### src/rtl/arith_pkg.sv
// Shared arithmetic helpers for the MAC rounding stages.
//   MAC_IN_W / MAC_OUT_W : default accumulator / result widths
//   ROUND_DROP           : number of LSBs removed by rounding at the default widths
//   round_cin()          : round-up decision for half-up or round-half-to-even
package arith_pkg;

  localparam int unsigned MAC_IN_W   = 16;
  localparam int unsigned MAC_OUT_W  = 8;
  localparam int unsigned ROUND_DROP = MAC_IN_W - MAC_OUT_W;

  // Returns 1 when the kept field must be incremented.
  //   rne = 0 : round-half-up, increment on guard alone
  //   rne = 1 : round-half-to-even, a tie (guard set, sticky clear) rounds up only on odd keep
  function automatic logic round_cin(input logic keep_lsb,
                                     input logic guard,
                                     input logic sticky,
                                     input logic rne);
    return guard & (sticky | keep_lsb | ~rne);
  endfunction

endpackage

### src/rtl/n_bit_one_adder.sv
// N-bit incrementer: {cout_o, sum_o} = a_i + cin_i.
// Ports:
//   a_i    [N-1:0]  operand
//   cin_i           carry in (0 or 1 is added)
//   sum_o  [N-1:0]  low N bits of the result
//   cout_o          carry out, set only when a_i is all-ones and cin_i = 1
module n_bit_one_adder #(
  parameter int unsigned N = 8
) (
  input  logic [N-1:0] a_i,
  input  logic         cin_i,
  output logic [N-1:0] sum_o,
  output logic         cout_o
);

  logic [N:0] full_sum;

  always_comb begin
    full_sum = {1'b0, a_i} + {{N{1'b0}}, cin_i};
  end

  assign sum_o  = full_sum[N-1:0];
  assign cout_o = full_sum[N];

endmodule

### src/rtl/mac_round_stage.sv
// Rounds an unsigned IN_W-bit MAC accumulator value to OUT_W bits, saturating to all-ones when
// the rounding increment overflows. Two-stage valid/ready pipeline, one value per cycle.
// Build option: define MAC_ROUND_RNE_EN for round-half-to-even; default is round-half-up.
// Ports:
//   clk        rising-edge clock
//   reset_n    asynchronous active-low reset
//   in_valid   in_data is valid
//   in_ready   stage accepts in_data this cycle
//   in_data    [IN_W-1:0] accumulator value to round
//   out_valid  out_data/out_sat are valid
//   out_ready  downstream accepts the output
//   out_data   [OUT_W-1:0] rounded (or saturated) result
//   out_sat    rounding overflowed and out_data was forced to all-ones
module mac_round_stage
  import arith_pkg::*;
#(
  parameter int unsigned IN_W  = MAC_IN_W,
  parameter int unsigned OUT_W = MAC_OUT_W
) (
  input  logic             clk,
  input  logic             reset_n,
  input  logic             in_valid,
  output logic             in_ready,
  input  logic [IN_W-1:0]  in_data,
  output logic             out_valid,
  input  logic             out_ready,
  output logic [OUT_W-1:0] out_data,
  output logic             out_sat
);

  localparam int unsigned D = IN_W - OUT_W;

  // Guard and sticky each need at least one dropped bit of their own.
  if (IN_W < OUT_W + 2) begin : gen_width_check
    $error("mac_round_stage: IN_W-OUT_W must be at least 2");
  end

`ifdef MAC_ROUND_RNE_EN
  localparam logic RneEn = 1'b1;
`else
  localparam logic RneEn = 1'b0;
`endif

  // Field split of the incoming value
  logic [OUT_W-1:0] keep;
  logic             guard;
  logic             sticky;
  logic             cin;

  always_comb begin
    keep   = in_data[IN_W-1:D];
    guard  = in_data[D-1];
    sticky = |in_data[D-2:0];
    cin    = round_cin(keep[0], guard, sticky, RneEn);
  end

  // Pipeline state
  logic             s1_valid_q, s1_valid_d;
  logic [OUT_W-1:0] s1_a_q, s1_a_d;
  logic             s1_cin_q, s1_cin_d;
  logic             out_valid_q, out_valid_d;
  logic [OUT_W-1:0] out_data_q, out_data_d;
  logic             out_sat_q, out_sat_d;

  logic             s1_en;
  logic             s2_en;
  logic [OUT_W-1:0] sum;
  logic             cout;

  n_bit_one_adder #(
    .N (OUT_W)
  ) u_adder (
    .a_i    (s1_a_q),
    .cin_i  (s1_cin_q),
    .sum_o  (sum),
    .cout_o (cout)
  );

  // Ready propagates combinationally back through both stages so a full pipe
  // with a draining output still accepts a new value every cycle.
  always_comb begin
    s2_en = ~out_valid_q | out_ready;
    s1_en = ~s1_valid_q | s2_en;
  end

  always_comb begin
    s1_valid_d  = s1_valid_q;
    s1_a_d      = s1_a_q;
    s1_cin_d    = s1_cin_q;
    out_valid_d = out_valid_q;
    out_data_d  = out_data_q;
    out_sat_d   = out_sat_q;

    if (s1_en) begin
      // S1 empties when it advances without a new value arriving.
      s1_valid_d = in_valid;
      if (in_valid) begin
        s1_a_d   = keep;
        s1_cin_d = cin;
      end
    end

    if (s2_en) begin
      out_valid_d = s1_valid_q;
      if (s1_valid_q) begin
        out_data_d = cout ? {OUT_W{1'b1}} : sum;
        out_sat_d  = cout;
      end
    end
  end

  always_ff @(posedge clk or negedge reset_n) begin
    if (!reset_n) begin
      s1_valid_q  <= 1'b0;
      s1_a_q      <= '0;
      s1_cin_q    <= 1'b0;
      out_valid_q <= 1'b0;
      out_data_q  <= '0;
      out_sat_q   <= 1'b0;
    end else begin
      s1_valid_q  <= s1_valid_d;
      s1_a_q      <= s1_a_d;
      s1_cin_q    <= s1_cin_d;
      out_valid_q <= out_valid_d;
      out_data_q  <= out_data_d;
      out_sat_q   <= out_sat_d;
    end
  end

  assign in_ready  = s1_en;
  assign out_valid = out_valid_q;
  assign out_data  = out_data_q;
  assign out_sat   = out_sat_q;

endmodule

### config.mk
export PLATFORM = asap7
export DESIGN_NAME = mac_round_stage
export DESIGN_NICKNAME = d
export VERILOG_FILES = /design/src/rtl/arith_pkg.sv /design/src/rtl/n_bit_one_adder.sv /design/src/rtl/mac_round_stage.sv
export SDC_FILE = /design/constraint.sdc
export NUM_CORES = 1
export LEC_CHECK = 0
export ABC_CLOCK_PERIOD_IN_PS = 245
export BUFFER_PORTS_ARGS = -buffer_cell BUFx4_ASAP7_75t_R
export CORE_ASPECT_RATIO = 1.4
export CORE_MARGIN = 1.2
export CORE_UTILIZATION = 52
export CORNER = BC
export DETAILED_ROUTE_END_ITERATION = 12
export HOLD_SLACK_MARGIN = 5.0
export PLACE_DENSITY = 0.91
export REMOVE_ABC_BUFFERS = 1
export SYNTH_ARGS = -nofsm -noshare
export SYNTH_HDL_FRONTEND = slang
export SYNTH_SLANG_ARGS = --single-unit
### constraint.sdc
# times in ps, capacitances in fF
create_clock -name clk -period 245 [get_ports clk]
set_input_delay 12.25 -clock clk [delete_from_list [all_inputs] [get_ports clk]]
set_output_delay 12.25 -clock clk [all_outputs]
set_load 3 [all_outputs]
==> results of run 1 <==
-- where the power goes --
group / internal [mW] / total (mW) / switching, mW
Sequential: 0.127 / 0.148 / 0.0205
Clock: 0.0168 / 0.0517 / 0.0349
Combinational: 0.0659 / 0.116 / 0.0497
-- cell usage in the layout (no fill, tap or decap), types with 2 or more instances in the layout --
master	Yosys	final
OR3x1	7	7
OAI21x1	3	3
OA211x2	2	2
INVx1	13	13
DFFASRHQNx1	20	20
NOR2x1	11	11
BUFx4	0	23
AO21x1	11	11
TIEHIx1	1	20
XOR2x2	2	2
AND3x1	5	5
BUFx2	3	25
NAND2x1	5	5
AND2x2	5	5
-- per-stage QoR --
| step | area (um2) | cells | hold WS [ps] | power [mW] |
|---|---|---|---|---|
| floorplan | 15.0 | 114 | -4.65 | 0.222 |
| global placement | 18.6 | 181 | 21.7 | 0.258 |
| detailed placement | 18.6 | 181 | 21.4 | 0.259 |
| CTS | 20.0 | 199 | 5.80 | 0.314 |
| global route | 20.5 | 206 | 4.85 | 0.327 |
| finish | 20.5 | 206 | 6.93 | 0.315 |
-- routing by layer --
layer,track usage [%],vias up,wire (um)
M7,0,-,0
M6,0,0,0
M5,3.26,0,17
M4,1.51,18,10
M3,10.8,38,133
M2,10.1,526,78
M1,-,427,-
-- sequential cells by signal (all words and copies together) (netlist names) --
name,cells
out_valid,1
s1_cin_q,1
s1_a_q,8
s1_valid_q,1
out_data,8
out_sat,1
-- how the worst max path moves through the flow --
| stage | cells after the start | end | slack, ps |
|---|---|---|---|
| after CTS | 4 | out_data[4] | 58 |
| after detailed placement | 4 | out_data[4] | 62 |
| after global placement | 4 | out_data[4] | 63 |
| final | 4 | out_data[4] | 58 |
| after global routing | 4 | out_data[4] | 51 |
| after floorplan | 4 | out_data[7] | 69 |
-- cell type report --
class | count | area (um2)
sequential | 20 | 7.58
multi-input combinational | 61 | 5.99
fill | 113 | 5.51
timing repair buffer | 45 | 3.95
tap | 44 | 1.28
tie | 20 | 0.875
inverter | 13 | 0.569
clock buffer | 3 | 0.219
-- critical path: stages (launching register included) --
cell,delay [ps]
DFFASRHQNx1,61
OR5x2,50
NOR3x1,15
AND3x1,32
OR3x1,17
-- kinds of logic after synthesis --
| family | after synthesis | share of synthesized area (%) |
|---|---|---|
| other | 1 | 0.302 |
| AND/OR/NAND/NOR | 39 | 25.3 |
| XOR/XNOR | 2 | 2.21 |
| AO/OA/AOI/OAI | 20 | 13.9 |
| buffers and inverters | 17 | 6.04 |
| flip-flops | 20 | 52.3 |
==> key figures, run 1 <==
Logic synthesis
  • Most frequent cell after synthesis: DFFASRHQNx1
  • Synth area leaders: DFFASRHQNx1 (52%), AO21x1 (6.6%), NOR2x1 (6.6%)
  • Syn avg cell area: 0.146 um2
  • Sequential fraction of the synthesis area: 52.3%
  • Top cell type's share of synthesized area: 52.3%
  • Synth Register Bits: 20
  • Top cells by count, synth: DFFASRHQNx1 (20), INVx1 (13), AO21x1 (11), NOR2x1 (11), OR3x1 (7)
  • Unique cell type count in the Yosys netlist: 24
  • Ys async rst share: 100%
  • Post-Syn Area: 14.5 um2
  • Top FF cell, synth: DFFASRHQNx1
  • YS warnings: 1
  • Leading area contributor after synthesis: DFFASRHQNx1
  • Cells after Synth: 99

Route
  • Vias: 1,009
  • Drt drc: 0
  • Detail Route Antenna Nets: 0
  • DR pass1 iterations: 3
  • DR vias/cell: 4.90
  • Wirelength per Cell: 1.16 um
  • Final wirelength: 239 um
  • Iteration-0 DRC Markers: 8

STA
  • RSZ-0062 raised after global routing: false
  • Final hold vios: 0
  • Setup TNS: 0 ps
  • Final setup vio count: 0
  • Slew headroom: 80.6%
  • Slew Limit Fails: 0
  • Fin worst setup slack: 57.9 ps
  • Fmax: 5.34 GHz
  • Tcrit/Tclk final: 76.4%
  • Min Tclk post-route: 187 ps
  • Worst Tran Pin Value: 62.0 ps
  • Final Skew: 2.24 ps

Floorplan
  • Starting density of the core: 55.8%
  • Die W: 6.86 um
  • Placeable core area: 26.0 um2
  • # rows: 22
  • Die H: 8.65 um
  • # IOs: 31
  • Die area: 59.3 um2

Worst hold path
  • HP Class: input port to flip-flop
  • WHS Endpoint: s1_a_q[1]
  • Worst hold start: in_data[9]
  • Hold path depth: 3

Worst setup path
  • Flop-to-flop setup slack: 58 ps
  • Critical path capture point type: flip-flop
  • Crit path kind: flip-flop to flip-flop
  • Cell depth of the worst flop-to-flop path: 4
  • Crit path from: s1_a_q[0]
  • Worst-path fanout max: 6
  • Critical R2R Launch: s1_a_q[0]
  • Critical Path Source Type: flip-flop
  • WP data required: 266 ps
  • Worst EP arrival: 209 ps
  • Worst R2R End: out_data[4]

CTS
  • Clock-pin slew on the worst setup and hold paths: 22 ps
  • CTS tree: done
  • TritonCTS Buffers: 3
  • Clock sink count: 20
  • Root Driver: BUFx2
  • Post-cts sizing count: 0
  • Clock latency at the later pin of the worst-skew pair: 33 ps
  • Hold-fix buffers at CTS: 15
  • Htree depth: 1
  • Post-CTS Setup Repair Bufs: 0
  • Clk buf depth: 2

Pwr
  • LEAKAGE: 10.0 nW
  • PwrDens: 15,400 nW/um2
  • VDD IR max: 6.96 mV

GRT
  • Tot GR Track Use: 5.26%
  • GR Overflow Total: 0
  • First-pass GRT wire length: 415 um
  • Largest net degree at the start of global routing: 21
  • Number of global-route vias before repair: 984

Place
  • Dpl ws: 61.6 ps
  • Port bufs: 23
  • GP Congestion: 0.457
  • Post-DP HPWL: 181 um

Final layout
  • Antenna diode count: 0
  • Fraction of layout cells with a size suffix above 1: 39.5%
  • Nets: 184
  • Fin util: 78.8%
  • Area growth from synthesis to layout: 41.2%

Flow run
  • Max-Cap Viols: 0

Status
  • Status: complete, no violations
Note: power is estimated with default switching activity, not from simulation.
==> inputs of run 2 (changes only) <==
ABC_AREA = 1   (was not set)
ABC_CLOCK_PERIOD_IN_PS = 196   (was 245)
CORE_UTILIZATION = 53   (was 52)
clock period = 196 ps   (was 245 ps; I/O delays follow)
==> run 2 against run 1 <==
  * Via count grew 16%
  * Non-clock buffer count shrank 1
  * Final cell count grew 8.7%
  * Sequential share of layout area shrank 3.3 points
  * Core utilization grew 0.14 points
  * Largest power group unchanged
  * Combinational power grew 58%
  * Critical path type is now flip-flop to output pin
  * Die area grew 6.9%
  * Hold slack gained 0.058 ps
  * Critical endpoint is now in_ready
  * First-iteration DRC count grew 25%
  * Clock power grew 77%
==> key figures, run 2 <==
STA
  • Slew headroom: 80.4% (-0.23 points)
  • Final Skew: 3.21 ps (+0.970 ps)
  • Worst Tran Pin Value: 62.7 ps (+0.737 ps)
  • Final hold vios: 0 (unchanged)
  • Min Tclk post-route: 163 ps
  • Fmax: 6.13 GHz
  • Setup TNS: 0 ps (unchanged)
  • RSZ-0062 raised after global routing: false
  • Tcrit/Tclk final: 83.2%
  • Slew Limit Fails: 0 (unchanged)
  • Fin Hold WS: 6.99 ps (+0.0583 ps)
  • Final setup vio count: 0 (unchanged)

Final layout
  • Nets: 199 (+8.2%)
  • Non-filler cells, final: 224 (+8.7%)
  • Most frequent cells in the layout: BUFx2 (23), BUFx4 (23), NAND2x1 (21)
  • Area growth from synthesis to layout: 38.3%
  • Filler Cell Count: 129 (+14%)
  • Antenna diode count: 0 (unchanged)
  • Final instance area: 22.5 um2 (+9.9%)
  • Fraction of layout cells with a size suffix above 1: 39.9% (+0.38 points)

Logic synthesis
  • Cells after Synth: 113 (+14%)
  • Sequential fraction of the synthesis area: 46.6% (-5.7 points)
  • Post-Syn Area: 16.3 um2 (+12%)
  • Ys async rst share: 100% (unchanged)
  • YS warnings: 1 (unchanged)
  • Synth area leaders: DFFASRHQNx1 (47%), NAND2x1 (11%), OAI21x1 (5.7%)
  • Top FF cell, synth: DFFASRHQNx1
  • Top cell type's share of synthesized area: 46.6% (-5.7 points)
  • Synth Register Bits: 20 (unchanged)
  • Unique cell type count in the Yosys netlist: 22 (-8.3%)
  • Most frequent cell after synthesis: NAND2x1
  • Top cells by count, synth: NAND2x1 (21), DFFASRHQNx1 (20), INVx1 (14)
  • Syn avg cell area: 0.144 um2 (-1.6%)
  • Leading area contributor after synthesis: DFFASRHQNx1

Floorplan
  • Die H: 8.96 um (+3.6%)
  • Starting density of the core: 57.1% (+1.3 points)
  • Die area: 63.4 um2 (+6.9%)
  • Placeable core area: 28.5 um2 (+9.7%)
  • Die W: 7.08 um (+3.2%)
  • # IOs: 31 (unchanged)
  • # rows: 23 (+4.5%)

Place
  • Post-DP HPWL: 218 um (+21%)
  • Dpl cell area: 20.6 um2 (+11%)
  • Port bufs: 23 (unchanged)
  • GP Congestion: 0.480 (+4.9%)
  • Placed Cells: 200 (+10%)

Route
  • Wirelength per Cell: 1.39 um (+20%)
  • Detail Route Antenna Nets: 0 (unchanged)
  • Final wirelength: 311 um (+30%)
  • Vias: 1,171 (+16%)
  • Wire length on M2: 88 um (+13%)
  • DR vias/cell: 5.23 (+6.7%)
  • Drt drc: 0 (unchanged)
  • M4 wire length: 27 um (+170%)
  • Iteration-0 DRC Markers: 10 (+2)
  • DR WL M3: 178 um (+34%)
  • DR pass1 iterations: 2 (-1)

Pwr
  • VDD IR max: 10.6 mV (+52%)
  • PwrDens: 20,600 nW/um2 (+34%)
  • LEAKAGE: 11.3 nW (+12%)
  • Total Power: 464 uW (+47%)

CTS
  • Htree depth: 1 (unchanged)
  • Clock-pin slew on the worst setup and hold paths: 24 ps (about the same)
  • Clock latency at the later pin of the worst-skew pair: 34 ps (about the same)
  • Clk buf depth: 2 (unchanged)
  • TritonCTS Buffers: 3 (unchanged)
  • Clock sink count: 20 (unchanged)
  • Post-CTS Setup Repair Bufs: 0 (unchanged)
  • CTS tree: done
  • Post-cts sizing count: 0 (unchanged)
  • Root Driver: BUFx2

Worst setup path
  • Crit path kind: flip-flop to output pin
  • WP data required: 186 ps (-80 ps)
  • Worst-path fanout max: 5 (-1)
  • Critical path capture point type: output pin
  • Critical Path Source Type: flip-flop
  • Worst EP arrival: 153 ps (-55 ps)

GRT
  • Largest net degree at the start of global routing: 21 (unchanged)
  • Tot GR Track Use: 6.49% (+1.2 points)
  • Number of global-route vias before repair: 1,227 (+25%)
  • GR Overflow Total: 0 (unchanged)
  • First-pass GRT wire length: 525 um (+27%)

Status
  • Status: complete, no violations

Worst hold path
  • HP Class: input port to flip-flop

Flow run
  • Max-Cap Viols: 0 (unchanged)
==> run 2: worst max-delay path: stages, from the launching register on <==
cell         delay [ps]
DFFASRHQNx1          60
NOR2x2               18
NAND2x2              17
BUFx4                24
==> run 2: timing repair <==
item,4_1_cts,5_1_grt
endpoints found under the setup margin,0,0
hold endpoints to repair,31,1
hold buffers,19,1
==> run 2: path summary, 6_finish.rpt <==
path                       startpoint  cells after the start         end  slack (ps)
hold / removal               in_valid                      3  s1_valid_q           7
max in group asynchronous     reset_n                      3  s1_valid_q         173
setup / recovery            out_valid                      3    in_ready          33
min in group asynchronous     reset_n                      3   s1_a_q[3]           7
setup reg to reg            out_valid                      5   s1_a_q[7]          33
hold reg to reg               out_sat                      1     out_sat          39
==> run 2: cell families after synthesis <==
logic type	share of synthesized area, %
buffers and inverters	6.09
XOR/XNOR	1.97
AND/OR/NAND/NOR	28.4
AO/OA/AOI/OAI	16.7
flip-flops	46.6
other	0.269
==> run 2: area by class of cell <==
class,count,area (um2),area share [%]
tie,20,0.875,3.89
clock buffer,4,0.394,1.75
sequential,20,7.58,33.7
tap,46,1.34,5.96
timing repair buffer,44,3.89,17.3
multi-input combinational,74,7.65,34.0
inverter,16,0.758,3.37
==> run 2: routing by layer <==
| metal | GRT usage (%) | up-vias | part of all wire [%] |
|---|---|---|---|
| M5 | 3.04 | 0 | 5.1 |
| M7 | 0 | - | 0 |
| M2 | 11.1 | 620 | 28 |
| M4 | 2.31 | 21 | 8.7 |
| M6 | 0 | 0 | 0 |
| M3 | 15.0 | 68 | 57 |
| M1 | - | 462 | - |
==> run 2: where the power goes <==
part,leakage [nW],switching (mW),internal (mW)
logic,8.61,0.0927,0.0902
clock network,0.283,0.0477,0.0437
registers,2.38,0.0244,0.165
total,11.3,0.165,0.299
==> run 2: through the flow <==
stage | setup WS, ps | utilization (%)
floorplan | 16.5 | -
global placement | 41.1 | 72.4
detailed placement | 38.4 | 72.4
CTS | 32.7 | 78.7
global route | 27.5 | 78.9
finish | 32.9 | 78.9
==> inputs of run 3 (changes only) <==
ABC_AREA = 0   (was 1)
ABC_CLOCK_PERIOD_IN_PS = 160   (was 196)
CORE_UTILIZATION = 52   (was 53)
clock period = 160 ps   (was 196 ps; I/O delays follow)
==> run 3 against run 2 <==
  * The flow now finishes with violations (negative setup slack)
  * Sequential share of layout area grew 1.1 points
  * Clock power grew 20%
  * Final cell count shrank 2.2%
  * Count of clock-buffer cells in the layout is the same
  * Setup slack lost 44 ps
  * Routed wire length shrank 8.0%
  * Core utilization grew 5.0 points
  * Critical path depth grew 1
==> key figures, run 3 (synthesis gave the netlist of run 1 again) <==
Floorplan
  • # rows: 22 (-4.3%)
  • Starting density of the core: 55.8% (-1.3 points)
  • Die H: 8.65 um (-3.5%)
  • Placeable core area: 26.0 um2 (-8.8%)
  • Die W: 6.86 um (-3.1%)
  • # IOs: 31 (unchanged)
  • Die area: 59.3 um2 (-6.5%)

Final layout
  • Fraction of layout cells with a size suffix above 1: 44.6% (+4.7 points)
  • Antenna diode count: 0 (unchanged)
  • Final instance area: 21.8 um2 (-3.1%)
  • Most frequent cells in the layout: BUFx2 (26), BUFx4 (23), DFFASRHQNx1 (20), TIEHIx1 (20), INVx1 (13)
  • Commonest non-fill, non-tap cell in the layout: BUFx2
  • Area growth from synthesis to layout: 50.4%
  • Filler Cell Count: 109 (-16%)
  • Nets: 196 (-1.5%)

Worst hold path
  • HP Class: input port to asynchronous set/reset pin

Worst setup path
  • Critical Path Source Type: flip-flop
  • Flop-to-flop setup slack: -11 ps (-44 ps)
  • Worst EP arrival: 192 ps (+39 ps)
  • Critical-path cell list: OR5x2 -> OR3x1 -> OA211x2 -> AOI21x1
  • Crit path kind: flip-flop to flip-flop
  • CP max stage delay: 48 ps (-12 ps)
  • Critical path capture point type: flip-flop
  • Slowest-stage cell, CP: OR5x2
  • Worst-path fanout max: 5 (unchanged)
  • WP data required: 181 ps (-5 ps)

Flow run
  • Max-Cap Viols: 0 (unchanged)

STA
  • RSZ-0062 raised after global routing: true
  • Slew Limit Fails: 0 (unchanged)
  • Worst Tran Pin Value: 63.4 ps (+0.735 ps)
  • Slew headroom: 80.2% (-0.23 points)
  • Final hold vios: 0 (unchanged)
  • Min Tclk post-route: 171 ps
  • Tcrit/Tclk final: 107%
  • Fmax: 5.86 GHz
  • Fin worst setup slack: -10.6 ps (-43.5 ps)
  • Final Skew: 2.32 ps (-0.896 ps)
  • Final setup vio count: 6 (+6)

GRT
  • Tot GR Track Use: 6.33% (-0.15 points)
  • Number of global-route vias before repair: 1,170 (-4.6%)
  • Largest net degree at the start of global routing: 21 (unchanged)
  • GR Overflow Total: 0 (unchanged)
  • First-pass GRT wire length: 502 um (-4.4%)

Route
  • Detail Route Antenna Nets: 0 (unchanged)
  • Final wirelength: 286 um (-8.0%)
  • Vias: 1,169 (-0.17%)
  • DR vias/cell: 5.34 (+2.1%)
  • Wirelength per Cell: 1.31 um (-5.9%)
  • Iteration-0 DRC Markers: 20 (+10)
  • Drt drc: 0 (unchanged)
  • DR pass1 iterations: 2 (unchanged)

Pwr
  • LEAKAGE: 11.2 nW (-0.41%)
  • VDD IR max: 14.2 mV (+34%)
  • PwrDens: 24,500 nW/um2 (+19%)
  • Total Power: 534 uW (+15%)

CTS
  • Clock sink count: 20 (unchanged)
  • Clock latency at the later pin of the worst-skew pair: 34 ps (about the same)
  • Htree depth: 1 (unchanged)
  • CTS tree: done
  • Clk buf depth: 2 (unchanged)
  • Clock-pin slew on the worst setup and hold paths: 24 ps (about the same)
  • TritonCTS Buffers: 3 (unchanged)
  • Root Driver: BUFx2

Place
  • GP Congestion: 0.460 (-4.1%)
  • Post-DP HPWL: 191 um (-12%)
  • Dpl ws: -5.65 ps (-44.1 ps)
  • Dpl cell area: 19.3 um2 (-6.3%)
  • Port bufs: 23 (unchanged)

Status
  • Failing checks: negative setup slack
  • Status: complete, but fails checks
==> run 3: cell types whose count changed in the layout (fill, tap and decap cells not counted), sizes merged, moves of 2 or more <==
cell and change:
NAND3 -2, BUF +13, OAI21 -5, OA21 -7, OA211 +2, OR3 +8, INV -3, AO21 +8
AOI21 -3, NAND2 -18
==> run 3: path summary, 6_finish.rpt <==
path / startpoint / to / cells after the start
max: s1_a_q[2] / out_data[7] / 4
min: reset_n / out_data[0] / 3
min in group clk: out_ready / out_valid / 4
max in group asynchronous: reset_n / s1_valid_q / 3
max reg2reg: s1_a_q[2] / out_data[7] / 4
min reg2reg: out_data[7] / out_data[7] / 1
==> run 3: area by class of cell <==
type	count	area, um2	share of cell area, %
tap	44	1.28	5.89
clock buffer	4	0.394	1.81
sequential	20	7.58	34.8
inverter	13	0.569	2.61
multi-input combinational	61	6.11	28.0
tie	20	0.875	4.01
timing repair buffer	57	4.99	22.9
==> run 3: repair_timing <==
item / in CTS / in global routing
hold endpoints to repair: 31 / 0
setup buffers: 2 / 3
hold buffers: 23 / 0
endpoints found under the setup margin: 9 / 14
resized for setup: 2 / 0
pin swaps: 2 / 6
==> run 3: worst max-delay path, delay by kind of cell, from the launching register on <==
kind | cells | cell delay (ps)
AND/OR/NAND/NOR | 2 | 77
flip-flops | 1 | 45
AO/OA/AOI/OAI | 2 | 36
==> run 3: through the flow <==
step | instances | setup TNS, ps | hold WS [ps] | util (%)
final | 219 | -24.5 | 5.67 | 83.9
after global routing | 219 | -52.8 | 6.46 | 83.9
after CTS | 218 | -14.2 | 6.18 | 83.6
after detailed placement | 189 | -27.8 | 17.5 | 74.5
after global placement | 189 | -16.9 | 17.5 | 74.5
after floorplan | 114 | -121 | -8.90 | -
==> run 3: power by group <==
group	internal [mW]	switching, mW	leakage [nW]
Sequential	0.195	0.0233	2.32
Clock	0.0535	0.0564	0.283
Combinational	0.114	0.0919	8.62
==> run 3: layer usage <==
layer  vias to the layer above  wire, um  global-route usage [%]
M1                         452         -                       -
M2                         620        86                    11.0
M3                          78       158                    14.4
M4                          19        22                    1.51
M5                           0        18                    3.67
M6                           0         0                       0
M7                           -         0                       0
